==> src/rtl/config_frame_receiver.sv <==
// Configuration frame receiver.
// Collects a SYNC_BYTE-led frame of NUM_FIELDS little-endian 16-bit fields from a
// byte stream, applies it to cfg_out and announces it with a cfg_pulse strobe.
// Optional feature macro: CFG_CHECKSUM_EN adds a trailing XOR checksum byte.
module config_frame_receiver #(
  parameter int unsigned              NUM_FIELDS     = 4,
  parameter int unsigned              PULSE_CYCLES   = 33334,
  parameter int unsigned              TIMEOUT_CYCLES = 50000,
  parameter logic [7:0]               SYNC_BYTE      = 8'hA5,
  parameter logic [NUM_FIELDS*16-1:0] DEFAULTS       = '0
) (
  input  logic                     clk,
  input  logic                     rst_n,
  input  logic [7:0]               rx_data,
  input  logic                     rx_valid,
  output logic [NUM_FIELDS*16-1:0] cfg_out,
  output logic                     cfg_pulse,
  output logic                     frame_err,
  output logic                     busy
);

  localparam int unsigned CfgW      = NUM_FIELDS * 16;
  localparam int unsigned NumBytes  = 2 * NUM_FIELDS;
  localparam logic [3:0]  LastIdx   = 4'(NumBytes - 1);
  localparam logic [15:0] GapLast   = 16'(TIMEOUT_CYCLES - 1);
  localparam logic [15:0] PulseLast = 16'(PULSE_CYCLES - 1);

  localparam logic [1:0] S_SYNC = 2'd0;
  localparam logic [1:0] S_DATA = 2'd1;
`ifdef CFG_CHECKSUM_EN
  localparam logic [1:0] S_CHK  = 2'd2;
`endif
  localparam logic [1:0] S_OUT  = 2'd3;

  logic [1:0]      state_q, state_d;
  logic [3:0]      idx_q, idx_d;
  logic [CfgW-1:0] shadow_q, shadow_d;
  logic [CfgW-1:0] cfg_q, cfg_d;
  logic [15:0]     gap_q, gap_d;
  logic [15:0]     pcnt_q, pcnt_d;
  logic            pulse_q, pulse_d;
  logic            err_q, err_d;
`ifdef CFG_CHECKSUM_EN
  logic [7:0]      xor_q, xor_d;
`endif

  // Next-state logic for the frame parser, gap timer and output strobe.
  always_comb begin
    state_d  = state_q;
    idx_d    = idx_q;
    shadow_d = shadow_q;
    cfg_d    = cfg_q;
    gap_d    = gap_q;
    pcnt_d   = pcnt_q;
    pulse_d  = pulse_q;
    err_d    = 1'b0;
`ifdef CFG_CHECKSUM_EN
    xor_d    = xor_q;
`endif

    unique case (state_q)
      S_SYNC: begin
        // Non-sync bytes are line noise here and are dropped silently.
        if (rx_valid && (rx_data == SYNC_BYTE)) begin
          state_d = S_DATA;
          idx_d   = '0;
          gap_d   = '0;
`ifdef CFG_CHECKSUM_EN
          xor_d   = '0;
`endif
        end
      end

      S_DATA: begin
        // A byte arriving on the timeout cycle still counts: rx_valid is tested first.
        if (rx_valid) begin
          for (int i = 0; i < NumBytes; i++) begin
            if (idx_q == 4'(i)) shadow_d[i*8 +: 8] = rx_data;
          end
          idx_d = idx_q + 4'd1;
          gap_d = '0;
`ifdef CFG_CHECKSUM_EN
          xor_d = xor_q ^ rx_data;
          if (idx_q == LastIdx) state_d = S_CHK;
`else
          if (idx_q == LastIdx) begin
            state_d = S_OUT;
            cfg_d   = shadow_d;
            pulse_d = 1'b1;
            pcnt_d  = '0;
          end
`endif
        end else if (gap_q == GapLast) begin
          state_d  = S_SYNC;
          err_d    = 1'b1;
          shadow_d = '0;
        end else begin
          gap_d = gap_q + 16'd1;
        end
      end

`ifdef CFG_CHECKSUM_EN
      S_CHK: begin
        if (rx_valid) begin
          gap_d = '0;
          if (rx_data == xor_q) begin
            state_d = S_OUT;
            cfg_d   = shadow_q;
            pulse_d = 1'b1;
            pcnt_d  = '0;
          end else begin
            state_d  = S_SYNC;
            err_d    = 1'b1;
            shadow_d = '0;
          end
        end else if (gap_q == GapLast) begin
          state_d  = S_SYNC;
          err_d    = 1'b1;
          shadow_d = '0;
        end else begin
          gap_d = gap_q + 16'd1;
        end
      end
`endif

      S_OUT: begin
        // rx_valid is deliberately ignored while the strobe is active.
        if (pcnt_q == PulseLast) begin
          state_d = S_SYNC;
          pulse_d = 1'b0;
        end else begin
          pcnt_d = pcnt_q + 16'd1;
        end
      end

      default: begin
        state_d = S_SYNC;
        pulse_d = 1'b0;
      end
    endcase
  end

  // State registers; reset drops any frame in flight without flagging an error.
  always_ff @(posedge clk or negedge rst_n) begin
    if (!rst_n) begin
      state_q  <= S_SYNC;
      idx_q    <= '0;
      shadow_q <= '0;
      cfg_q    <= DEFAULTS;
      gap_q    <= '0;
      pcnt_q   <= '0;
      pulse_q  <= 1'b0;
      err_q    <= 1'b0;
`ifdef CFG_CHECKSUM_EN
      xor_q    <= '0;
`endif
    end else begin
      state_q  <= state_d;
      idx_q    <= idx_d;
      shadow_q <= shadow_d;
      cfg_q    <= cfg_d;
      gap_q    <= gap_d;
      pcnt_q   <= pcnt_d;
      pulse_q  <= pulse_d;
      err_q    <= err_d;
`ifdef CFG_CHECKSUM_EN
      xor_q    <= xor_d;
`endif
    end
  end

  assign cfg_out   = cfg_q;
  assign cfg_pulse = pulse_q;
  assign frame_err = err_q;
  assign busy      = (state_q != S_SYNC);

endmodule

==> config.mk <==
export PLATFORM = asap7
export DESIGN_NAME = config_frame_receiver
export DESIGN_NICKNAME = d
export VERILOG_FILES = /design/src/rtl/config_frame_receiver.sv
export SDC_FILE = /design/constraint.sdc
export NUM_CORES = 1
export LEC_CHECK = 0
export ABC_CLOCK_PERIOD_IN_PS = 287
export BUFFER_PORTS_ARGS = -buffer_cell BUFx4_ASAP7_75t_R
export CELL_PAD_IN_SITES_DETAIL_PLACEMENT = 2
export CELL_PAD_IN_SITES_GLOBAL_PLACEMENT = 2
export CORE_MARGIN = 1
export CORE_UTILIZATION = 36
export CORNER = BC
export DETAILED_ROUTE_END_ITERATION = 10
export HOLD_SLACK_MARGIN = 6.0
export PLACE_DENSITY = 0.85
export SYNTH_ARGS = -nofsm -noshare
export SYNTH_HDL_FRONTEND = slang
export SYNTH_SLANG_ARGS = --single-unit
==> constraint.sdc <==
# times in ps, capacitances in fF
create_clock -name clk -period 287 [get_ports clk]
set_input_delay 14.35 -clock clk [delete_from_list [all_inputs] [get_ports clk]]
set_output_delay 14.35 -clock clk [all_outputs]
set_load 1 [all_outputs]
After elaboration in Yosys (flattened, before gate mapping)
Cells that the tools add are included.
{"block": "op_classes", "n_mux": 34, "add_sub_neg": 3, "eq_ne": 20, "bitwise_logic": 1, "n_reduce_logical": 14}
{"operator": "two-way mux 64 bit", "count": 2}
{"operator": "two-way mux 16 bit", "count": 6}
{"operator": "two-way mux 8 bit", "count": 8}
{"operator": "case mux 16 bit (2 select lines)", "count": 2}
{"operator": "adder 16 x 1 -> 16 bit (second input constant)", "count": 2}
{"operator": "== test 16 bit (second input constant)", "count": 2}
{"operator": "== test 4 x 3 -> 1 bit (second input constant)", "count": 4}
{"operator": "AND reduction 4 bit", "count": 3}
{"operator": "two-way mux 2 bit", "count": 5}
{"operator": "inequality test 2 bit (second input constant)", "count": 5}
{"operator": "inequality test 3 bit (second input constant)", "count": 3}
{"operator": "AND reduction 3 bit", "count": 3}
{"operator": "== test 4 x 2 -> 1 bit (second input constant)", "count": 2}
{"operator": "== test 8 bit (second input constant)", "count": 1}
{"operator": "two-way mux 4 bit", "count": 2}
{"operator": "case mux 4 bit (2 select lines)", "count": 1}
{"operator": "nonzero test 2 bit", "count": 4}
{"operator": "two-way mux 1 bit", "count": 6}
{"operator": "case mux 2 bit (3 select lines)", "count": 1}
{"operator": "adder 4 x 1 -> 4 bit (second input constant)", "count": 1}
{"operator": "== test 4 x 1 -> 1 bit (second input constant)", "count": 1}
{"operator": "zero test 4 bit", "count": 1}
{"operator": "case mux 1 bit (3 select lines)", "count": 1}
{"operator": "== test 2 x 1 -> 1 bit (second input constant)", "count": 1}
{"operator": "other kinds (5)", "count": 5}
{"block": "totals", "word_cells": 80, "out_inout_bits": 67, "input_bits": 11, "ff_bits": 168}

Longest topological paths before layout
Gate-level depths: netlist (run 1).
{"block": "depth", "word_depth": 4, "mapped_depth": 8, "ltp_nobuf": 6}

Worst setup path before layout (run 1)
No wires, ideal clock.
{"block": "synth_timing", "kind": "flip-flop to flip-flop", "start": "register pcnt_q[2]", "end": "register pcnt_q[12]", "arrival_ps": 206.2, "setup_slack_ps": 66.2, "stages_incl_launch_ff": 8, "setup_time_ps": 14.7, "n_path_buf": 2, "required_ps": 272.3, "path_cell_list": "DFFASRHQNx1 -> OR3x1 -> OR5x1 -> BUFx3 -> OR3x1 -> BUFx3 -> AOI211x1 -> OA21x2"}
{"block": "synth_between", "elab_chain_len": 3, "word_cells_on_any_way": 6, "classes_between": "add/sub (1); eq/ne (2); mux (2); reduce/logical (1)"}
{"item": "start: declaration", "line": "40", "source": "logic [15:0] pcnt_q, pcnt_d;"}
{"item": "start signal: assignment", "line": "163", "source": "pcnt_q <= pcnt_d;"}
{"item": "adder 16 x 1 -> 16 bit or == test 16 bit (tied branches)", "line": "132, 128"}
{"item": "two-way mux 16 bit or inequality test 2 bit (tied branches)"}
{"item": "case mux 16 bit (2 select lines) or AND reduction 4 bit (tied branches)"}
Several ways; a longest one is shown, not always the timed one. The select of a mux whose other input is x is not followed.
A chain may end at the register's enable or synchronous reset.

Final worst setup path (run 1)
{"block": "layout_timing", "start": "register gap_q[1]", "end": "register gap_q[4]"}
{"block": "layout_between", "elab_chain_len": 4, "word_cells_on_any_way": 7, "classes_between": "add/sub (1); eq/ne (2); mux (3); reduce/logical (1)"}
{"item": "start: declaration", "line": "39", "source": "logic [15:0] gap_q, gap_d;"}
{"item": "start signal: assignment", "line": "162", "source": "gap_q <= gap_d;"}
{"item": "adder 16 x 1 -> 16 bit", "line": "98", "source": "gap_d = gap_q + 16'd1;"}
{"item": "two-way mux 16 bit", "line": "93", "source": "end else if (gap_q == GapLast) begin"}
{"item": "two-way mux 16 bit", "line": "76", "source": "if (rx_valid) begin"}
{"item": "case mux 16 bit (2 select lines)", "line": "61", "source": "unique case (state_q)"}
Several ways; a longest one is shown, not always the timed one. The select of a mux whose other input is x is not followed.

==> key figures, run 1 <==
Status
  – Status: completed

Global route
  – Number of global-route vias before repair: between 8,000 and 9,000
  – First-pass GRT wire length: approximately 4500 um
  – GR Util All Layers: roughly 9.2%
  – Grt ovf: 0
  – Pin count of the biggest net entering global routing: between 50 and 60

Drt
  – Drt drc: 0
  – M2 wire length: 1015 um
  – Vias/cell: about 7.3
  – DR vias: between 8,000 and 9,000
  – WL final: 2911 um
  – DRT iter0 DRCs: ~210
  – DRT antenna net count: 0
  – Pre-antenna DRT Iters: 4
  – WL M4: slightly below 300 um
  – Post-DR wirelength/cell: around 2.5 um
  – M3 wire length: between 1500 and 2000 um

Die
  – I/O pins: 78
  – Die W: approximately 20 um
  – Cell row count: 66
  – Core area: between 300 and 400 um^2
  – Initial cell density of the core: between 30% and 40%
  – Die Height: ~20 um
  – Die area: 396.3 um^2

Worst setup path
  – Cell Chain, Critical Path: OR4x1, OR4x1, OR4x1, OA211x2, OAI22x1
  – Critical path type: flip-flop to flip-flop
  – Worst Setup End Kind: flip-flop
  – Reg2Reg Capture Point: gap_q[4]$_DFFE_PN0P_
  – Slowest stage delay, CP: approximately 59 ps
  – FF-to-FF setup slack: between 20 and 25 ps
  – Critical Path RT: around 330 ps
  – WP data arrival: 312 ps
  – CP delay by family, top: simple AND/OR/NAND/NOR gates
  – CP max stage cell: OR4x1
  – Worst r2r src: gap_q[1]$_DFFE_PN0P_
  – Worst Path Max Fanout: 9
  – CP Launch Type: flip-flop
  – CP most frequent cell: OR4x1
  – CP Buf/Inv Count: 0
  – Worst r2r path cells: 5

Placed design
  – Post-place setup slack: about 35 ps
  – Cell count after placement: ~1,100
  – Detailed placement HPWL: 1859 um
  – Buffers on Ports: between 70 and 80
  – Routability cong.: 0.5656

Timing
  – Setup_tns: 0 ps
  – RSZ-0062 raised after global routing: no
  – Max Slew Vio Count: 0
  – Worst slew pin tran: around 180 ps
  – Clock skew: between 4 and 5 ps
  – Fin. Hold Viols: 0
  – Final worst path period share: 92.35%
  – Slew Limit Headroom: between 40% and 50%
  – Min cycle time layout: ~270 ps
  – Fin worst setup slack: between 20 and 25 ps
  – Fmax: between 3000 and 4000 MHz
  – Setup Viol. Count Final: 0
  – Hold slack final: just under 9 ps

Clocking
  – Clock Pin Slew Worst Setup and Hold Paths: 14 ps
  – Clk sinks: between 150 and 200
  – TritonCTS Buffers: 17
  – Clock buffer depth: 2
  – H-tree levels: 4
  – Post-CTS Setup Bufs: 0
  – Hold Buf Count CTS: 30
  – Clock latency on the worst-skew pair: approximately 64 ps
  – CTS resizes: 0
  – TritonCTS clock tree: built
  – CTS Root Cell: BUFx4

Synthesis
  – Synthesized-area fraction occupied by and/or/nand/nor cells: approximately 16%
  – Cell count after synthesis: 769
  – Synthesized flop and latch total: 160
  – Seq/Total Area, Yosys: between 50% and 60%
  – Fraction of registers with async set/reset: 100.0%
  – Mapped Avg Cell Area: ~0.15 um^2
  – Post-synthesis adder-cell area fraction: 0%
  – Distinct cells, synth: 37
  – XOR/XNOR Fraction of Synth Area: 0%
  – Complex-gate fraction of the synthesized area: a little over a fifth
  – Largest family of logic cells by synthesized area: compound AO/OA/AOI/OAI gates
  – Post-synth top flop: DFFASRHQNx1
  – YS warnings: 1
  – Post-Syn Area: roughly 120 um^2

Cells and area
  – Layout Nets: roughly 1,000
  – Share of cells above drive strength 1: between 20% and 30%
  – Area growth syn-to-layout: 21.12%
  – Finished Layout Cells: 1,161
  – Fillcell total: approximately 1,900
  – Antenna diode instance count: 0

Job
  – Max cap viols: 0

Power and ir drop
  – Lkg Pwr: about 74 nW
  – P per Cell Area: 9691 nW/um^2
  – Maximum vdd drop: between 3000 and 4000 uV

Worst hold path
  – Worst min path class: input port to async pin
-- metrics by stage --
step                instance area [um^2]  power (W)  util [%]
finish                             139.8   0.001355     43.90
global route                       139.8   0.001390     43.90
CTS                                139.8   0.001359     43.90
detailed placement                 131.7  0.0006022     41.35
global placement                   131.7  0.0006018     41.35
floorplan                          122.4  0.0005735         -
-- cell usage after synthesis, types with 2 or more instances --
cell type    number  area share [%]
AOI211x1          9             1.4
BUFx6f            2            0.25
AND4x1           11            0.97
AOI21x1          28             2.8
AO32x1           56             5.7
AND3x1           18             1.4
AO31x2            2            0.40
AO21x1           23             1.7
INVx1           163             6.2
OA21x2           40             3.5
OR2x2            10            0.76
OR4x1            11            0.97
NOR2x1           16             1.2
AND2x2            6            0.45
OA211x2          20             2.0
AND4x2            2            0.20
DFFASRHQNx1     160              53
NAND2x1          26             2.0
OA31x2           10             1.9
BUFx3             4            0.30
AND5x1           10             1.0
AOI22x1           3            0.38
NAND3x1           2            0.28
OR5x1            38             3.8
OR3x1            20             1.5
NOR3x1            8             1.1
BUFx2            54             3.4
OAI21x1           8            0.81
-- cells in the final DEF, fill, tap and decap left out, types with 6 or more instances in the layout --
master	n
INVx1	163
DFFASRHQNx1	160
TIEHIx1	160
BUFx4	78
AO32x1	56
OA21x2	40
OR5x1	38
BUFx2	31
AOI21x1	28
NAND2x1	25
AO21x1	23
OR3x1	20
OA211x2	20
BUFx3	19
AND3x1	18
NOR2x1	16
BUFx10	16
OR4x1	11
AND4x1	11
OR2x2	10
AND5x1	10
OA31x2	10
AOI211x1	9
OAI21x1	8
NOR3x1	8
AND2x2	6
-- worst max path at each step --
stage,startpoint,to,slack [ps],depth (start not counted)
global placement,gap_q[1]$_DFFE_PN0P_,gap_q[4]$_DFFE_PN0P_,40,5
finish,gap_q[1]$_DFFE_PN0P_,gap_q[4]$_DFFE_PN0P_,22,5
CTS,gap_q[1]$_DFFE_PN0P_,gap_q[4]$_DFFE_PN0P_,26,5
detailed placement,gap_q[1]$_DFFE_PN0P_,gap_q[4]$_DFFE_PN0P_,35,5
global route,gap_q[1]$_DFFE_PN0P_,gap_q[4]$_DFFE_PN0P_,16,5
floorplan,pcnt_q[2]$_DFFE_PN0P_,pcnt_q[12]$_DFFE_PN0P_,66,7
-- tightest hold or removal path: cells and delay by family --
kind                   cells  cell delay (ps)
buffers and inverters      5               78
-- layer usage --
layer | track usage [%] | share of wire (%) | vias up
M7 | 0 | 0 | -
M6 | 0 | 0 | 0
M5 | 1.886 | 2.2 | 0
M4 | 2.456 | 10 | 75
M3 | 19.97 | 53 | 494
M2 | 20.25 | 35 | 4887
M1 | - | - | 3028
-- state kept, by name (all words and copies together), names as in the netlist --
name / count
cfg_out: 64
shadow_q: 56
gap_q: 16
pcnt_q: 16
idx_q: 4
state_q: 2
cfg_pulse: 1
frame_err: 1
-- cells by family (layout without fill, tap and decap cells) --
| logic type | count (synthesis) | in the layout |
|---|---|---|
| buffers and inverters | 225 | 326 |
| AO/OA/AOI/OAI | 202 | 202 |
| flip-flops | 160 | 160 |
| other | 1 | 160 |
| AND/OR/NAND/NOR | 181 | 181 |
-- final cells by class --
type                       count  area, um^2  share of cell area, %
tap                          132       3.849                  2.753
tie                          160       6.998                  5.005
inverter                     164       7.275                  5.203
clock buffer                  18       3.441                  2.461
timing repair buffer         130       12.29                  8.790
clock inverter                14       2.479                  1.773
multi-input combinational    383       42.84                  30.64
sequential                   160       60.65                  43.38
-- power breakdown --
group / switching (W) / internal (W)
Combinational: 0.0000573 / 0.0000157
Clock: 0.000382 / 0.000372
Sequential: 0.00000224 / 0.000526
Note: power is estimated with default switching activity, not from simulation.
==> run 2, diff against run 1 <==
- BUFFER_PORTS_ARGS: -buffer_cell BUFx4_ASAP7_75t_R -> default
- DONT_BUFFER_PORTS: default -> 1
- PLACE_DENSITY: 0.85 -> 0.81
==> key figures, run 2 (synthesis results as in run 1) <==
Worst hold path
  – Worst min path class: input port to async pin

Drt
  – DRT iter0 DRCs: 270 (+27%)
  – Vias/cell: 7.447 (+1.9%)
  – Post-DR wirelength/cell: 2.555 um (+1.9%)
  – Drt drc: 0 (unchanged)
  – DRT antenna net count: 0 (unchanged)
  – WL final: 2811 um (-3.4%)
  – DR vias: 8,192 (-3.4%)
  – Pre-antenna DRT Iters: 4 (unchanged)

Clocking
  – Clock buffer depth: 2 (unchanged)
  – Clock latency on the worst-skew pair: 64 ps (about the same)
  – Post-CTS Setup Bufs: 0 (unchanged)
  – TritonCTS Buffers: 17 (unchanged)
  – Hold Buf Count CTS: 49 (+63%)
  – Clock Pin Slew Worst Setup and Hold Paths: 13 ps (about the same)
  – Clk sinks: 160 (unchanged)
  – CTS Root Cell: BUFx4
  – TritonCTS clock tree: built
  – H-tree levels: 4 (unchanged)

Timing
  – Final worst path period share: 89.73% (-2.6 points)
  – Fin. Hold Viols: 0 (unchanged)
  – Fmax: 3883 MHz (+2.9%)
  – Hold slack final: 7.609 ps (-1.304 ps)
  – Setup_tns: 0 ps (unchanged)
  – Min cycle time layout: 257.5 ps (-7.513 ps)
  – Clock skew: 4.994 ps (+0.2128 ps)
  – Setup Viol. Count Final: 0 (unchanged)
  – RSZ-0062 raised after global routing: no
  – Max Slew Vio Count: 0 (unchanged)
  – Worst slew pin tran: 215.0 ps (+34.73 ps)
  – Slew Limit Headroom: 32.82% (-11 points)

Power and ir drop
  – Maximum vdd drop: 3790 uV (-2.6%)
  – Sequential share of power: 38.0% (-1.0 points)
  – P per Cell Area: 10,500 nW/um^2 (+8.3%)
  – Part of the power in combinational logic: 5.1% (-0.3 points)
  – Switch Pwr: 0.0004070 W (-7.7%)
  – Internal power: 0.0009838 W (+7.7%)
  – Clock power frac: 56.9% (+1.3 points)
  – Switch share: 29.26% (-3.3 points)
  – Tot Pwr: 0.001391 W (+2.6%)
  – Lkg Pwr: 65.26 nW (-12%)

Cells and area
  – Antenna diode instance count: 0 (unchanged)
  – Register Area: 60.65 um^2 (unchanged)
  – Area growth syn-to-layout: 14.76%
  – Commonest non-fill, non-tap cell in the layout: INVx1
  – Multi-input logic area: 42.84 um^2 (unchanged)
  – Share of cells above drive strength 1: 20.35% (-4.7 points)
  – Number of flip-flops in the largest register: 64 (unchanged)
  – Fillcell total: 1,885 (-1.8%)
  – Leading cell types in the layout, fill and taps excluded: INVx1, DFFASRHQNx1, TIEHIx1
  – Layout Nets: 966 (-5.9%)
  – Design area: 132.5 um^2 (-5.2%)

Worst setup path
  – CP max stage cell: OR4x1
  – Critical Path RT: 336 ps (+2 ps)
  – Critical path type: flip-flop to flip-flop
  – Slowest stage delay, CP: 60 ps (+2 ps)
  – Cell Chain, Critical Path: OR4x1, OR4x1, OR4x1, OA211x2, OAI22x1
  – Worst Setup End Kind: flip-flop
  – Worst Path Max Fanout: 9 (unchanged)
  – WP data arrival: 306 ps (-6 ps)
  – CP Launch Type: flip-flop
  – CP most frequent cell: OR4x1

Die
  – I/O pins: 78 (unchanged)
  – Initial cell density of the core: 36.24% (unchanged)
  – Die W: 19.91 um (unchanged)
  – Core area: 318.5 um^2 (unchanged)
  – Die area: 396.3 um^2 (unchanged)
  – Cell row count: 66 (unchanged)
  – Die Height: 19.91 um (unchanged)

Job
  – Max cap viols: 0 (unchanged)

Global route
  – First-pass GRT wire length: 4305 um (-4.3%)
  – Number of global-route vias before repair: 7,645 (-5.6%)
  – GR Util All Layers: 8.879% (-0.30 points)
  – Pin count of the biggest net entering global routing: 141 (+160%)
  – Grt M2 use: 20.99% (+0.75 points)
  – Grt ovf: 0 (unchanged)
  – Grt peak-use layer: M2
  – GR Util M3: 18.10% (-1.9 points)
  – M4 global-route usage: 2.336% (-0.12 points)

Placed design
  – Detailed placement HPWL: 1707 um (-8.2%)
  – Routability cong.: 0.5523 (-2.4%)
  – Buffers on Ports: 0 (-100%)
  – Placed cell area: 123.5 um^2 (-6.3%)

Status
  – Status: completed
==> run 2: cell type report <==
class | instances | share of cell area [%]
flip-flops and latches | 160 | 45.78
multi-input cells | 383 | 32.33
inverters | 164 | 5.491
tie cells | 160 | 5.282
repair buffers | 69 | 4.259
clock buffers | 22 | 3.290
well taps | 132 | 2.905
clock inverters | 10 | 0.6603
==> run 2: path summary, 6_finish.rpt <==
check,start,end,slack [ps],depth (start not counted)
min in group clk,rx_data[2],shadow_q[2]$_DFFE_PN0P_,11,5
hold reg to reg,cfg_out[19]$_DFFE_PN0P_,cfg_out[19]$_DFFE_PN0P_,39,1
setup reg to reg,gap_q[1]$_DFFE_PN0P_,gap_q[4]$_DFFE_PN0P_,29,5
hold / removal,rst_n,cfg_out[11]$_DFFE_PN0P_,8,5
max in group asynchronous,rst_n,shadow_q[0]$_DFFE_PN0P_,206,5
setup / recovery,gap_q[1]$_DFFE_PN0P_,gap_q[4]$_DFFE_PN0P_,29,5
==> run 2: per-stage QoR <==
| step | instances | setup slack, ps | utilization, % |
|---|---|---|---|
| after floorplan | 928 | 66.17 | - |
| after global placement | 1019 | 36.89 | 38.77 |
| after detailed placement | 1019 | 34.15 | 38.77 |
| after CTS | 1100 | 33.14 | 41.60 |
| after global routing | 1100 | 24.02 | 41.60 |
| final | 1100 | 29.48 | 41.60 |
==> run 2: routing by layer <==
layer | up-vias | routed length (um) | share of wire (%)
M1 | 2906 | - | -
M2 | 4772 | 1037 | 37
M3 | 464 | 1415 | 50
M4 | 50 | 307 | 11
M5 | 0 | 50 | 1.8
M6 | 0 | 0 | 0
M7 | - | 0 | 0
==> run 2: power by group through the flow <==
stage / clock [W] / combinational [W] / sequential (W)
finish: 0.000791 / 0.0000708 / 0.000529
global route: 0.000822 / 0.0000760 / 0.000529
CTS: 0.000797 / 0.0000702 / 0.000529
detailed placement: 0 / 0.0000259 / 0.000541
global placement: 0 / 0.0000257 / 0.000541
floorplan: 0 / 0.0000326 / 0.000541
==> run 2: worst max-delay path: cells and delay by family, from the launching register on <==
kind               cells  cell delay [ps]
and+or+nand+nor        3              129
AOI/OAI and AO/OA      2               58
DFF                    1               56
==> run 3, diff against run 2 <==
- GPL_TIMING_DRIVEN: default -> 0
==> key figures, run 3 (synthesis results as in run 1) <==
Power and ir drop
  – Switch Pwr: 0.0003677 W (-9.7%)
  – P per Cell Area: 10,320 nW/um^2 (-1.6%)
  – Maximum vdd drop: 4127 uV (+8.9%)
  – Internal power: 0.001020 W (+3.7%)
  – Clock power frac: 56.9% (about the same)
  – Switch share: 26.49% (-2.8 points)
  – Lkg Pwr: 67.63 nW (+3.6%)
  – Sequential share of power: 38.1% (about the same)
  – Part of the power in combinational logic: 5.0% (about the same)

Status
  – Status: completed

Clocking
  – Clock latency on the worst-skew pair: 64 ps (about the same)
  – TritonCTS Buffers: 17 (unchanged)
  – CTS Root Cell: BUFx4
  – TritonCTS clock tree: built
  – Clock Pin Slew Worst Setup and Hold Paths: 13 ps (about the same)
  – Clock buffer depth: 2 (unchanged)
  – Hold Buf Count CTS: 38 (-22%)
  – H-tree levels: 4 (unchanged)
  – Post-CTS Setup Bufs: 0 (unchanged)
  – Clk sinks: 160 (unchanged)

Cells and area
  – Share of cells above drive strength 1: 22.49% (+2.1 points)
  – Number of flip-flops in the largest register: 64 (unchanged)
  – Final core occ: 42.20% (+0.61 points)
  – Commonest non-fill, non-tap cell in the layout: INVx1
  – Area growth syn-to-layout: 16.44%
  – Antenna diode instance count: 0 (unchanged)
  – Leading cell types in the layout, fill and taps excluded: INVx1, DFFASRHQNx1, TIEHIx1
  – Layout Nets: 996 (+3.1%)
  – Design area: 134.4 um^2 (+1.5%)

Worst setup path
  – Worst Path Max Fanout: 6 (-3)
  – Critical path type: flip-flop to flip-flop
  – Critical Path RT: 336 ps (about the same)
  – Worst Setup End Kind: flip-flop
  – CP Launch Type: flip-flop
  – WP data arrival: 304 ps (-2 ps)

Timing
  – Slew Limit Headroom: 12.91% (-20 points)
  – Setup_tns: 0 ps (unchanged)
  – Hold slack final: 12.36 ps (+4.752 ps)
  – Worst slew pin tran: 278.7 ps (+63.71 ps)
  – Setup Viol. Count Final: 0 (unchanged)
  – Min cycle time layout: 255.4 ps (-2.093 ps)
  – Final worst path period share: 89.00% (-0.73 points)
  – Max Slew Vio Count: 0 (unchanged)
  – Fmax: 3915 MHz (+0.82%)
  – RSZ-0062 raised after global routing: no
  – Fin worst setup slack: 31.57 ps (+2.093 ps)
  – Fin. Hold Viols: 0 (unchanged)
  – Clock skew: 5.027 ps (+0.03289 ps)

Drt
  – M2 wire length: 1103 um (+6.4%)
  – WL M4: 229 um (-25%)
  – Drt drc: 0 (unchanged)
  – Post-DR wirelength/cell: 2.546 um (-0.37%)
  – DRT iter0 DRCs: 201 (-26%)
  – DRT antenna net count: 0 (unchanged)
  – DR vias: 8,240 (+0.59%)
  – Vias/cell: 7.305 (-1.9%)
  – M3 wire length: 1488 um (+5.2%)
  – Pre-antenna DRT Iters: 4 (unchanged)
  – WL final: 2872 um (+2.2%)

Job
  – Max cap viols: 0 (unchanged)

Placed design
  – Detailed placement HPWL: 1913 um (+12%)
  – Routability cong.: 0.5509 (-0.25%)
  – Placed cell area: 126.2 um^2 (+2.2%)
  – Post-place setup slack: 51.63 ps (+17.48 ps)
  – Buffers on Ports: 0 (unchanged)

Die
  – Die W: 19.91 um (unchanged)
  – Die area: 396.3 um^2 (unchanged)
  – Initial cell density of the core: 36.24% (unchanged)
  – I/O pins: 78 (unchanged)
  – Cell row count: 66 (unchanged)
  – Core area: 318.5 um^2 (unchanged)
  – Die Height: 19.91 um (unchanged)

Global route
  – Number of global-route vias before repair: 7,794 (+1.9%)
  – Grt ovf: 0 (unchanged)
  – GR Util All Layers: 9.014% (+0.13 points)
  – First-pass GRT wire length: 4370 um (+1.5%)
  – Pin count of the biggest net entering global routing: 100 (-29%)

Worst hold path
  – Worst min path class: input port to async pin
[run 3: cell types whose count changed in the layout (fill, tap and decap cells not counted), sizes merged]
cell	change
BUF	+35
INV	-7
[run 3: per-stage QoR]
step | instances | power [W]
2_1_floorplan | 928 | 0.0005735
3_5_place_dp | 1060 | 0.0005795
6_report | 1128 | 0.001388
3_3_place_gp | 1060 | 0.0005793
5_1_grt | 1128 | 0.001428
4_1_cts | 1128 | 0.001394
[run 3: worst max-delay path, cell delays in order (launching register included)]
cell	delay, ps
DFFASRHQNx1	56
OR5x1	47
OR5x1	48
OR2x2	26
OR4x1	27
BUFx2	15
OAI21x1	5
BUFx2	15
[run 3: final timing paths]
path / startpoint / endpoint / slack, ps / cells after the start
min: rst_n / cfg_out[9]$_DFFE_PN0P_ / 12 / 5
min reg2reg: cfg_out[18]$_DFFE_PN0P_ / cfg_out[18]$_DFFE_PN0P_ / 40 / 1
max: gap_q[1]$_DFFE_PN0P_ / gap_q[14]$_DFFE_PN0P_ / 32 / 7
max in group asynchronous: rst_n / shadow_q[0]$_DFFE_PN0P_ / 185 / 5
min in group clk: rx_data[5] / shadow_q[5]$_DFFE_PN0P_ / 13 / 4
max reg2reg: gap_q[1]$_DFFE_PN0P_ / gap_q[14]$_DFFE_PN0P_ / 32 / 7
[run 3: final cells by class]
| class | count | area (um^2) |
|---|---|---|
| Buffer | 61 | 4.695 |
| Inverter | 164 | 7.275 |
| Timing Repair Buffer | 38 | 2.974 |
| Fill cell | 1898 | 184.1 |
| Clock buffer | 27 | 4.986 |
| Clock inverter | 3 | 0.2187 |
| Sequential cell | 160 | 60.65 |
| Tie cell | 160 | 6.998 |
| Multi-Input combinational cell | 383 | 42.78 |
| Tap cell | 132 | 3.849 |
[run 3: per-layer routing]
metal  share of wire [%]  vias up  track usage [%]
M1                     -     2964                -
M2                    38     4849            20.51
M3                    52      375            19.33
M4                   8.0       52            2.226
M5                   1.8        0            1.719
M6                     0        0                0
M7                     0        -                0
[run 3: power groups by stage]
stage | logic [W] | registers [W] | clock network, W
floorplan | 0.0000326 | 0.000541 | 0
global placement | 0.0000380 | 0.000541 | 0
detailed placement | 0.0000381 | 0.000541 | 0
CTS | 0.0000678 | 0.000529 | 0.000796
global route | 0.0000739 | 0.000529 | 0.000825
finish | 0.0000692 | 0.000529 | 0.000789
